### config.mk
export PLATFORM = asap7
export DESIGN_NAME = irq_controller
export DESIGN_NICKNAME = d
export VERILOG_FILES = /design/src/rtl/irq_pkg.sv /design/src/rtl/irq_prio_enc.sv /design/src/rtl/irq_controller.sv
export SDC_FILE = /design/constraint.sdc
export NUM_CORES = 1
export LEC_CHECK = 0
export BUFFER_PORTS_ARGS = -buffer_cell BUFx2_ASAP7_75t_R
export CORE_ASPECT_RATIO = 0.7
export CORE_MARGIN = 1.2
export CORE_UTILIZATION = 51
export CORNER = BC
export CTS_CLUSTER_DIAMETER = 30
export CTS_CLUSTER_SIZE = 40
export DETAILED_ROUTE_END_ITERATION = 10
export PLACE_DENSITY = 0.8
export SLEW_MARGIN = 10
export SYNTH_ARGS = -nofsm -noshare
export SYNTH_HDL_FRONTEND = slang
export SYNTH_SLANG_ARGS = --single-unit
### constraint.sdc
# times in ps, capacitances in fF
create_clock -name clk -period 230 [get_ports clk]
set_clock_uncertainty 15 [all_clocks]
set_input_delay 34.5 -clock clk [delete_from_list [all_inputs] [get_ports clk]]
set_output_delay 34.5 -clock clk [all_outputs]
set_load 0.5 [all_outputs]
### src/rtl/irq_pkg.sv
// rtl/irq_pkg.sv - shared types and constants for the interrupt controller
package irq_pkg;

    localparam int NIRQ_DEFAULT = 7;
    localparam int VECW_DEFAULT = 3;

    localparam logic [1:0] REG_MASK    = 2'd0;
    localparam logic [1:0] REG_PENDING = 2'd1;
    localparam logic [1:0] REG_MODE    = 2'd2;
    localparam logic [1:0] REG_STATUS  = 2'd3;

    // Encoding is visible to software through the STATUS register.
    typedef enum logic [1:0] {
        IDLE = 2'd0,
        REQ  = 2'd1,
        ISR  = 2'd2
    } irq_state_t;

endpackage

### src/rtl/irq_prio_enc.sv
// rtl/irq_prio_enc.sv - lowest-index-first priority encoder returning index+1
module irq_prio_enc #(
    parameter int N = 7,
    parameter int W = 3
) (
    input  logic [N-1:0] req,
    output logic         valid,
    output logic [W-1:0] vec
);

    always_comb begin
        valid = |req;
        vec   = '0;
        for (int i = N - 1; i >= 0; i--) begin
            if (req[i]) begin
                vec = W'(i + 1);
            end
        end
    end

endmodule

### src/rtl/irq_controller.sv
// rtl/irq_controller.sv - masked edge/level interrupt controller with req/ack/eoi handshake
module irq_controller
    import irq_pkg::*;
#(
    parameter int NIRQ = NIRQ_DEFAULT,
    parameter int VECW = VECW_DEFAULT
) (
    input  logic            clk,
    input  logic            rst,
    input  logic [NIRQ-1:0] irq_in,
    input  logic            cfg_we,
    input  logic [1:0]      cfg_addr,
    input  logic [15:0]     cfg_din,
    output logic [15:0]     cfg_dout,
    output logic            cpu_irq,
    output logic [VECW-1:0] cpu_vec,
    input  logic            cpu_ack,
    input  logic            cpu_eoi
);

    logic [NIRQ-1:0] mask_q;
    logic [NIRQ-1:0] mode_q;
    logic [NIRQ-1:0] pending_q;
    logic [NIRQ-1:0] prev_q;
    logic [NIRQ-1:0] cur_sel_q;
    irq_state_t      state_q;

    logic [NIRQ-1:0] eligible;
    logic [NIRQ-1:0] enc_onehot;
    logic [NIRQ-1:0] edge_set;
    logic [NIRQ-1:0] ack_clr;
    logic [NIRQ-1:0] clr;
    logic [NIRQ-1:0] pending_nxt;
    logic            enc_valid;
    logic [VECW-1:0] enc_vec;
    logic            withdraw;
    logic            do_ack;
    logic            wr_mask;
    logic            wr_mode;
    logic            wr_pend;
    logic [15:0]     rd_data;
    logic            unused_din;

    assign eligible   = pending_q & ~mask_q;
    assign wr_mask    = cfg_we && (cfg_addr == REG_MASK);
    assign wr_mode    = cfg_we && (cfg_addr == REG_MODE);
    assign wr_pend    = cfg_we && (cfg_addr == REG_PENDING);
    assign unused_din = ^cfg_din;

    irq_prio_enc #(
        .N (NIRQ),
        .W (VECW)
    ) u_prio_enc (
        .req   (eligible),
        .valid (enc_valid),
        .vec   (enc_vec)
    );

    always_comb begin
        enc_onehot = '0;
        for (int i = 0; i < NIRQ; i++) begin
            enc_onehot[i] = (enc_vec == VECW'(i + 1));
        end
        // The latched source is withdrawn once it is no longer both pending and unmasked.
        withdraw    = (state_q == REQ) && !(|(cur_sel_q & eligible));
        do_ack      = (state_q == REQ) && !withdraw && cpu_ack;
        ack_clr     = do_ack ? (cur_sel_q & ~mode_q) : '0;
        edge_set    = irq_in & ~prev_q;
        clr         = (wr_pend ? cfg_din[NIRQ-1:0] : '0) | ack_clr;
        pending_nxt = (mode_q & irq_in) | (~mode_q & (edge_set | (pending_q & ~clr)));
    end

    always_comb begin
        rd_data = '0;
        case (cfg_addr)
            REG_MASK:    rd_data[NIRQ-1:0] = mask_q;
            REG_PENDING: rd_data[NIRQ-1:0] = pending_q;
            REG_MODE:    rd_data[NIRQ-1:0] = mode_q;
            REG_STATUS: begin
                rd_data[VECW+2]      = (state_q != IDLE);
                rd_data[VECW+1 -: 2] = state_q;
                rd_data[VECW-1:0]    = (state_q == ISR) ? cpu_vec : '0;
            end
        endcase
    end

    always_ff @(posedge clk or negedge rst) begin
        if (!rst) begin
            mask_q    <= '1;
            mode_q    <= '0;
            pending_q <= '0;
            prev_q    <= '0;
            cfg_dout  <= '0;
        end else begin
            prev_q    <= irq_in;
            pending_q <= pending_nxt;
            cfg_dout  <= rd_data;
            if (wr_mask) begin
                mask_q <= cfg_din[NIRQ-1:0];
            end
            if (wr_mode) begin
                mode_q <= cfg_din[NIRQ-1:0];
            end
        end
    end

    always_ff @(posedge clk or negedge rst) begin
        if (!rst) begin
            state_q   <= IDLE;
            cpu_irq   <= 1'b0;
            cpu_vec   <= '0;
            cur_sel_q <= '0;
        end else begin
            case (state_q)
                IDLE: begin
                    if (enc_valid) begin
                        cpu_vec   <= enc_vec;
                        cur_sel_q <= enc_onehot;
                        cpu_irq   <= 1'b1;
                        state_q   <= REQ;
                    end
                end
                REQ: begin
                    if (withdraw) begin
                        cpu_irq <= 1'b0;
                        cpu_vec <= '0;
                        state_q <= IDLE;
                    end else if (cpu_ack) begin
                        cpu_irq <= 1'b0;
                        state_q <= ISR;
                    end
                end
                ISR: begin
                    if (cpu_eoi) begin
                        cpu_vec <= '0;
                        state_q <= IDLE;
                    end
                end
                default: state_q <= IDLE;
            endcase
        end
    end

endmodule

# ---- Word level (Yosys, flattened, before mapping)
# Cells that the tools add are included.
dict set report op_classes {
  n_div 0
  n_shift 0
  reduce_logical 19
  n_bitwise 14
  muxes 25
  eq_ne 16
  order_cmp 0
  add_sub_neg 0
  mul 0
}
# op count
set ops {}
lappend ops {{bitwise AND 7 bit} 7}
lappend ops {{2-to-1 mux 3 bit} 11}
lappend ops {{inverter 7 bit} 4}
lappend ops {{one-hot mux 6 bit (4 select lines)} 1}
lappend ops {{bitwise OR 7 bit} 3}
lappend ops {{2-to-1 mux 7 bit} 2}
lappend ops {{OR reduction 7 bit} 2}
lappend ops {{== test 3 bit (second input constant)} 4}
lappend ops {{one-hot mux 3 bit (3 select lines)} 1}
lappend ops {{2-to-1 mux 2 bit} 4}
lappend ops {{== test 2 bit (second input constant)} 3}
lappend ops {{== test 3 x 2 -> 1 bit (second input constant)} 2}
lappend ops {{logical AND 1 bit} 6}
lappend ops {{inequality test 2 bit (second input constant)} 3}
lappend ops {{one-hot mux 2 bit (3 select lines)} 1}
lappend ops {{AND reduction 3 bit} 2}
lappend ops {{== test 2 x 1 -> 1 bit (second input constant)} 2}
lappend ops {{zero test 2 bit} 2}
lappend ops {{AND reduction 4 bit} 1}
lappend ops {{nonzero test 2 bit} 2}
lappend ops {{== test 3 x 1 -> 1 bit (second input constant)} 1}
lappend ops {{2-to-1 mux 1 bit} 3}
lappend ops {{inequality test 3 bit (second input constant)} 1}
lappend ops {{one-hot mux 1 bit (3 select lines)} 1}
lappend ops {{other kinds (4)} 5}
dict set report totals {
  inputBits 30
  output_inout_bits 20
  rom_bits 0
  latchBits 0
  regBits 48
  word_cells 83
  mem_bits_rw 0
  memories 0
}

# ---- Logic depth before layout (Yosys ltp)
# Gate-level depths: netlist of the first run.
dict set report depth {
  ltp_word 16
  depth_mapped 7
}

# ---- Hierarchy
# From an unflattened synthesis of the first run, not the netlist that was laid out.
dict set report unflattened {
  cells_unflattened 282
  area_unflattened_um2 39.045
}
# mod seq_area_each_um2 n_inst cells_each area_per_inst_um2
set modules_own_cells {}
lappend modules_own_cells {irq_controller 18.196 1 269 37.908}
lappend modules_own_cells {irq_prio_enc 0.000 1 13 1.137}

# ---- Least setup slack after synthesis of the first run
# Ideal clock, no wire load.
dict set report synth_timing {
  path_type {reg2reg}
  start {register mask_q[1]}
  end {register cur_sel_q[3]}
  setup_ps 15.0
  path_stages_with_launch 6
  slack_ps 35.4
  n_path_buf 0
  period_less_slack_ps 194.6
  arrival_time_ps 164.6
  cell_sequence {DFFASRHQNx1 INVx1 OA33x2 AND5x1 OR3x1 AO32x1}
}
dict set report synth_via {
  elab_chain_len 5
  elab_cells_between_ends 7
}
# item line_no
set synth_rtl {}
lappend synth_rtl {{from (decl)} irq_controller.sv:21} ;# logic [NIRQ-1:0] mask_q;
lappend synth_rtl {{from (signal assigned)} irq_controller.sv:99} ;# mask_q <= cfg_din[NIRQ-1:0];
lappend synth_rtl {{inverter 7 bit *} irq_controller.sv:44} ;# assign eligible = pending_q & ~mask_q;
lappend synth_rtl {{bitwise AND 7 bit *} irq_controller.sv:44}
lappend synth_rtl {{2-to-1 mux 3 bit (2 in series)} irq_prio_enc.sv:15} ;# if (req[i]) begin
lappend synth_rtl {{== test 3 bit} irq_controller.sv:62} ;# enc_onehot[i] = (enc_vec == VECW'(i + 1));
lappend synth_rtl {{to (signal assigned)} irq_controller.sv:118} ;# cur_sel_q <= enc_onehot;
lappend synth_rtl {{to (decl)} irq_controller.sv:25} ;# logic [NIRQ-1:0] cur_sel_q;
# Every way passes the cells marked *; elsewhere a longest branch is shown, timed or not.
# A chain may end at the register's enable or synchronous reset.

# ---- Final worst setup path of the first run
dict set report layout_timing {
  start {register mask_q[1]}
  end {register cur_sel_q[6]}
}
# Same word-level chain as after synthesis.

==> metrics.yaml, run 1 <==
die:
  ios: 50
  initial_utilization_pct: 52.5
  dieArea_sq_um: 121
  std_cell_rows: 26
  chip_height_um: 9.58
  floorplan.core_area_sq_um: 71.6
  die_width_um: 12.7
clocking:
  clock-sinks: 48
  tritoncts_clock_tree: "done"
  cts_buffers: 5
  cts_buffer_depth: 2
  h-tree-depth: 2
  clock_latency_ps: 42
  clockRootBuffer: "BUFx2_ASAP7_75t_R"
  cts_setup_buffers: 0
  clkSlewWorstSetupHoldPaths_ps: 30
  cts_hold_buffers: 33
  ctsResizeCount: 0
cells_and_area:
  final_net_count: 416
  syn2layout_area_growth_pct: 23.1
  insertedDiodeCount: 0
  drive_above_1_share_pct: 32.8
detailed_routing:
  drt_iter0_markers: 41
  vias_per_cell: 6.50
  firstDrtPassIters: 4
  avgRoutedWirePerCell_um: 1.78
  finalWirelength_um: 782
  ant_nets: 0
  drcViolationCount: 0
  via_count: 2854
logic_synthesis:
  synthFlopType: "DFFASRHQNx1_ASAP7_75t_R"
  synthDistinctLibCells: 34
  yosysSeqAreaShare_pct: 48.4
  asyncSetResetFlopFracSynth_pct: 100
  ys_ff_latch: 48
  total_number_of_yosys_warnings: 1
  synth_largest_type_area_fraction_pct: 48.4
  yosysTopAreaCell: "DFFASRHQNx1_ASAP7_75t_R"
  post_synth_inst_count: 266
  post_synth_main_area_contributors: "DFFASRHQNx1_ASAP7_75t_R 48%, AO21x1_ASAP7_75t_R 6.7%, INVx1_ASAP7_75t_R 5.7%"
  synth.most_common_cell: "INVx1_ASAP7_75t_R"
  synth_area_sq_um: 37.6
  synth.top_cells.by_count: "49 x INVx1_ASAP7_75t_R, 48 x DFFASRHQNx1_ASAP7_75t_R, 29 x AO21x1_ASAP7_75t_R"
  avgSynthCellArea_sq_um: 0.141
global_routing:
  globalRouteOverflowTotal: 0
  grt_pass1_vias: 2666
  overall_fraction_of_global_route_tracks_in_use_pct: 8.08
  grt_max_degree: 28
  grt_pass1_wl_um: 1250
run:
  max-cap-violations: 0
pwr:
  irDropWorstVdd_mv: 7.50
  power_density_nw_per_um2: 23900
  cell_internal_pwr_w: 0.000668
  power.leakage_nw: 19.9
  sequential_share_of_power_pct: 38.9
  p_sw_share_pct: 39.6
  p_comb_share_pct: 46.9
  power_frac_clock_pct: 14.2
  net-switching-power_w: 0.000438
worst_setup_path:
  timing.critical_path.arrival_ps: 229
  critical_path.cell_chain: "INVx1, OA33x2, AND5x1, OR3x1, AO32x1"
  criticalPathCategory: "reg2reg"
  timing.critical_path.slowest_stage_cell: "DFFASRHQNx1_ASAP7_75t_R"
  crit_path_start_kind: "register"
  maximum_fanout_along_the_worst_path: 6
  worst_path_largest_cell_delay_ps: 61
  critPathCaptureType: "register"
  worst-endpoint-required_ps: 242
placed_design:
  post-dp-hpwl_um: 590
  gp_routability_congestion: 0.555
  detailedPlace.worstSlack_ps: 20.7
  port-buffer-count: 31
timing:
  setup_violations_final: 0
  achievable-frequency_mhz: 4610
  timing_worst_slew_pin_value_ps: 102
  finalHoldViolCount: 0
  max_slew_margin_pct: 68.0
  finalWorstPathRequiredPeriod_ps: 217
  grt_setup_unrepaired: "false"
  timing.setup.tns_ps: 0
  worst_slack_ps: 13.0
  finalCritPeriodShare_pct: 94.4
  timing.final.max_slew_violations: 0
min_path:
  hp-class: "in2async"
outcome:
  status: "complete, no violations"
-- worst max-delay path, delay by kind of cell (launching register included) --
kind / cells / cell delay (ps)
DFF: 1 / 61
and+or+nand+nor: 2 / 62
AOI/OAI and AO/OA: 2 / 45
buffers and inverters: 1 / 18
-- cell families (layout without fill, tap and decap cells) --
group	after synthesis	after routing	synth area share [%]
compound gates	81	81	24.9
xor+xnor	1	1	0.427
buf+inv	68	134	10.0
flops	48	48	48.4
other cells	2	57	0.233
simple gates	66	66	16.1
-- registers in the layout, summed over array words and instances, names as in the netlist --
register / cells
state_q: 2
cur_sel_q: 7
mode_q: 7
cpu_vec: 3
prev_q: 7
cpu_irq: 1
mask_q: 7
cfg_dout: 7
pending_q: 7
-- layout by cell type (no fill, tap or decap), drive strengths merged, types with 2 or more instances in the layout --
master,count
AOI22,4
AND3,9
BUF,84
AO21,29
INV,50
OAI21,2
AND5,3
AND2,4
NOR2,17
DFFASRHQN,48
OAI22,2
OR4,4
TIELO,9
AO22,2
AO222,2
OA31,2
TIEHI,48
AO32,6
OA211,14
OR3,13
NAND2,14
OA33,3
OA21,11
-- final cells by class --
cell class,instances,area [sq um]
Tie cell,57,2.49
Multi-Input combinational cell,148,15.6
Fill cell,394,25.3
Clock buffer,8,0.685
Timing Repair Buffer,76,5.64
Inverter,50,2.22
Tap cell,52,1.52
Sequential cell,48,18.2
-- power groups by stage --
stage,logic [W],clock network (W),registers (W)
6_report,0.000519,0.000157,0.000430
5_1_grt,0.000544,0.000166,0.000436
4_1_cts,0.000514,0.000158,0.000430
3_5_place_dp,0.000501,0,0.000438
3_3_place_gp,0.000495,0,0.000436
2_1_floorplan,0.000437,0,0.000429
-- layer usage --
metal | vias up | routed length, um | GRT usage, %
M1 | 1092 | - | -
M2 | 1529 | 291 | 18.9
M3 | 207 | 367 | 16.1
M4 | 26 | 97 | 2.45
M5 | 0 | 26 | 1.94
M6 | 0 | 0 | 0
M7 | - | 0 | 0
-- worst paths after layout --
| check | slack (ps) | startpoint | end | cells past startpoint |
|---|---|---|---|---|
| min | 1 | rst | cur_sel_q[4]$_DFFE_PN0P_ | 2 |
| min reg2reg | 26 | cpu_irq$_DFFE_PN0P_ | cpu_irq$_DFFE_PN0P_ | 1 |
| max reg2reg | 13 | mask_q[1]$_DFFE_PN1P_ | cur_sel_q[6]$_DFFE_PN0P_ | 5 |
| min in group clk | 2 | cfg_din[3] | mode_q[3]$_DFFE_PN0P_ | 3 |
| max in group asynchronous | 145 | rst | mode_q[4]$_DFFE_PN0P_ | 3 |
| max | 13 | mask_q[1]$_DFFE_PN1P_ | cur_sel_q[6]$_DFFE_PN0P_ | 5 |
-- through the flow --
| step | hold slack, ps | area, sq um | power (W) | util [%] | std cells |
|---|---|---|---|---|---|
| after CTS | 0.301 | 45.9 | 0.00110 | 64.1 | 434 |
| final | 1.37 | 46.3 | 0.00111 | 64.6 | 439 |
| after global placement | 21.6 | 42.9 | 0.000931 | 59.8 | 393 |
| after floorplan | -6.29 | 40.0 | 0.000866 | - | 321 |
| after detailed placement | 21.8 | 42.9 | 0.000939 | 59.8 | 393 |
| after global routing | 0.197 | 46.3 | 0.00115 | 64.6 | 439 |
No activity file was read; power rests on OpenSTA's default activity.
==> run 2: changes to the inputs <==
- REMOVE_ABC_BUFFERS: default -> 1
- SKIP_CTS_REPAIR_TIMING: default -> 1
==> metrics.yaml, run 2 (synthesis results as in run 1) <==
worst_setup_path:
  worst-endpoint-required_ps: 243  # was 242 ps
  crit_path_start_kind: "register"  # unchanged
  r2r.worst_path.cells: 5  # unchanged
  maximum_fanout_along_the_worst_path: 5  # was 6
  criticalPathCategory: "reg2reg"  # unchanged
  critPathCaptureType: "register"  # unchanged
  timing.critical_path.arrival_ps: 230  # was 229 ps
clocking:
  tritoncts_clock_tree: "done"  # unchanged
  clockRootBuffer: "BUFx2_ASAP7_75t_R"  # unchanged
  clock-sinks: 48  # unchanged
  h-tree-depth: 2  # unchanged
  clkSlewWorstSetupHoldPaths_ps: 30  # about the same
  clock_latency_ps: 41  # was 42 ps
  cts_buffer_depth: 2  # unchanged
  cts_buffers: 5  # unchanged
cells_and_area:
  layout_commonest_cell: "BUFx2_ASAP7_75t_R"  # unchanged
  finish.utilization_pct: 63.9  # was 64.6%
  final_net_count: 412  # was 416
  post-route-cell-area_sq_um: 45.8  # was 46.3 sq um
  layout.cells.most_common_list: "69 x BUFx2_ASAP7_75t_R, 49 x INVx1_ASAP7_75t_R, 48 x DFFASRHQNx1_ASAP7_75t_R, 48 x TIEHIx1_ASAP7_75t_R, 29 x AO21x1_ASAP7_75t_R"  # was 76 x BUFx2_ASAP7_75t_R, 49 x INVx1_ASAP7_75t_R, 48 x DFFASRHQNx1_ASAP7_75t_R, 48 x TIEHIx1_ASAP7_75t_R, 29 x AO21x1_ASAP7_75t_R
  drive_above_1_share_pct: 31.6  # was 32.8%
  post_layout_nonfiller_instances: 432  # was 439
  syn2layout_area_growth_pct: 21.7  # was 23.1%
  insertedDiodeCount: 0  # unchanged
outcome:
  status: "complete, no violations"  # unchanged
die:
  floorplan.core_area_sq_um: 71.6  # unchanged
  initial_utilization_pct: 52.5  # unchanged
  ios: 50  # unchanged
  dieArea_sq_um: 121  # unchanged
  chip_height_um: 9.58  # unchanged
  die_width_um: 12.7  # unchanged
  std_cell_rows: 26  # unchanged
detailed_routing:
  m3_wirelength_um: 370  # was 367 um
  ant_nets: 0  # unchanged
  wl_m4_um: 96  # was 97 um
  drt_iter0_markers: 53  # was 41
  firstDrtPassIters: 4  # unchanged
  via_count: 2912  # was 2854
  avgRoutedWirePerCell_um: 1.89  # was 1.78 um
  drt-m2-wl_um: 326  # was 291 um
  vias_per_cell: 6.74  # was 6.50
  finalWirelength_um: 815  # was 782 um
  drcViolationCount: 0  # unchanged
min_path:
  hp-class: "in2async"  # unchanged
global_routing:
  globalRoutem3Util_pct: 15.3  # was 16.1%
  overall_fraction_of_global_route_tracks_in_use_pct: 8.29  # was 8.08%
  globalRouteOverflowTotal: 0  # unchanged
  grt.m2_usage_pct: 20.9  # was 18.9%
  grt_pass1_vias: 2529  # was 2666
  globalRoutem4Util_pct: 2.03  # was 2.45%
  grt_pass1_wl_um: 1260  # was 1250 um
  grt.busiest_layer: "M2"  # unchanged
  grt_max_degree: 28  # unchanged
pwr:
  power.leakage_nw: 19.6  # was 19.9 nW
  power_density_nw_per_um2: 23500  # was 23900 nW/um^2
  post-layout-total-power_w: 0.00108  # was 0.00111 W
  irDropWorstVdd_mv: 9.99  # was 7.50 mV
timing:
  setup_violations_final: 0  # unchanged
  grt_setup_unrepaired: "false"  # unchanged
  achievable-frequency_mhz: 4600  # was 4610 MHz
  finalCritPeriodShare_pct: 94.6  # was 94.4%
  timing_worst_slew_pin_value_ps: 105  # was 102 ps
  timing.setup.tns_ps: 0  # unchanged
  timing.final.max_slew_violations: 0  # unchanged
  max_slew_margin_pct: 67.3  # was 68.0%
  finalHoldViolCount: 0  # unchanged
  finalWorstPathRequiredPeriod_ps: 218  # was 217 ps
placed_design:
  placed_area_sq_um: 43.0  # was 42.9 sq um
  post-dp-hpwl_um: 606  # was 590 um
  gp_routability_congestion: 0.585  # was 0.555
  place_inst: 394  # was 393
  port-buffer-count: 31  # unchanged
run:
  max-cap-violations: 0  # unchanged
==> run 2: worst paths after layout <==
path | from | endpoint | slack, ps
worst max-delay path | mask_q[0]$_DFFE_PN1P_ | cur_sel_q[5]$_DFFE_PN0P_ | 12
min in group clk | cfg_din[5] | mask_q[5]$_DFFE_PN1P_ | 2
worst min-delay path | rst | cpu_vec[2]$_DFFE_PN0P_ | 0.2
worst min register to register | cpu_irq$_DFFE_PN0P_ | cpu_irq$_DFFE_PN0P_ | 27
worst max register to register | mask_q[0]$_DFFE_PN1P_ | cur_sel_q[5]$_DFFE_PN0P_ | 12
max in group asynchronous | rst | cur_sel_q[2]$_DFFE_PN0P_ | 136
==> run 2: area by class of cell <==
class / instances / area, sq um
inverter: 50 / 2.22
clock buffer: 5 / 0.365
timing repair buffer: 72 / 5.42
fill: 406 / 25.9
tap: 52 / 1.52
tie: 57 / 2.49
sequential: 48 / 18.2
multi-input combinational: 148 / 15.6
==> run 2: critical path, cell delays in order (launching register included) <==
cell                     delay (ps)
DFFASRHQNx1_ASAP7_75t_R          60
INVx1_ASAP7_75t_R                19
OA33x2_ASAP7_75t_R               23
AND5x1_ASAP7_75t_R               39
OR3x1_ASAP7_75t_R                23
AO32x1_ASAP7_75t_R               21
==> run 2: per-stage QoR <==
stage | hold WS [ps] | setup WS, ps
2_1_floorplan | -6.29 | 29.0
3_3_place_gp | 21.6 | 23.5
3_5_place_dp | 21.8 | 23.0
4_1_cts | -25.9 | 15.9
5_1_grt | 0.447 | 10.5
6_report | 0.187 | 12.4
==> run 2: metal layers <==
| layer | vias to the layer above | part of all wire, % |
|---|---|---|
| M1 | 1081 | - |
| M2 | 1580 | 40 |
| M3 | 229 | 45 |
| M4 | 22 | 12 |
| M5 | 0 | 2.7 |
| M6 | 0 | 0 |
| M7 | - | 0 |
==> run 2: where the power goes <==
| part | internal [W] | total [W] | leakage [nW] | switching [W] |
|---|---|---|---|---|
| clock | 0.0000298 | 0.000122 | 0.217 | 0.0000926 |
| sequential | 0.000365 | 0.000431 | 5.50 | 0.0000667 |
| combinational | 0.000244 | 0.000523 | 13.9 | 0.000279 |
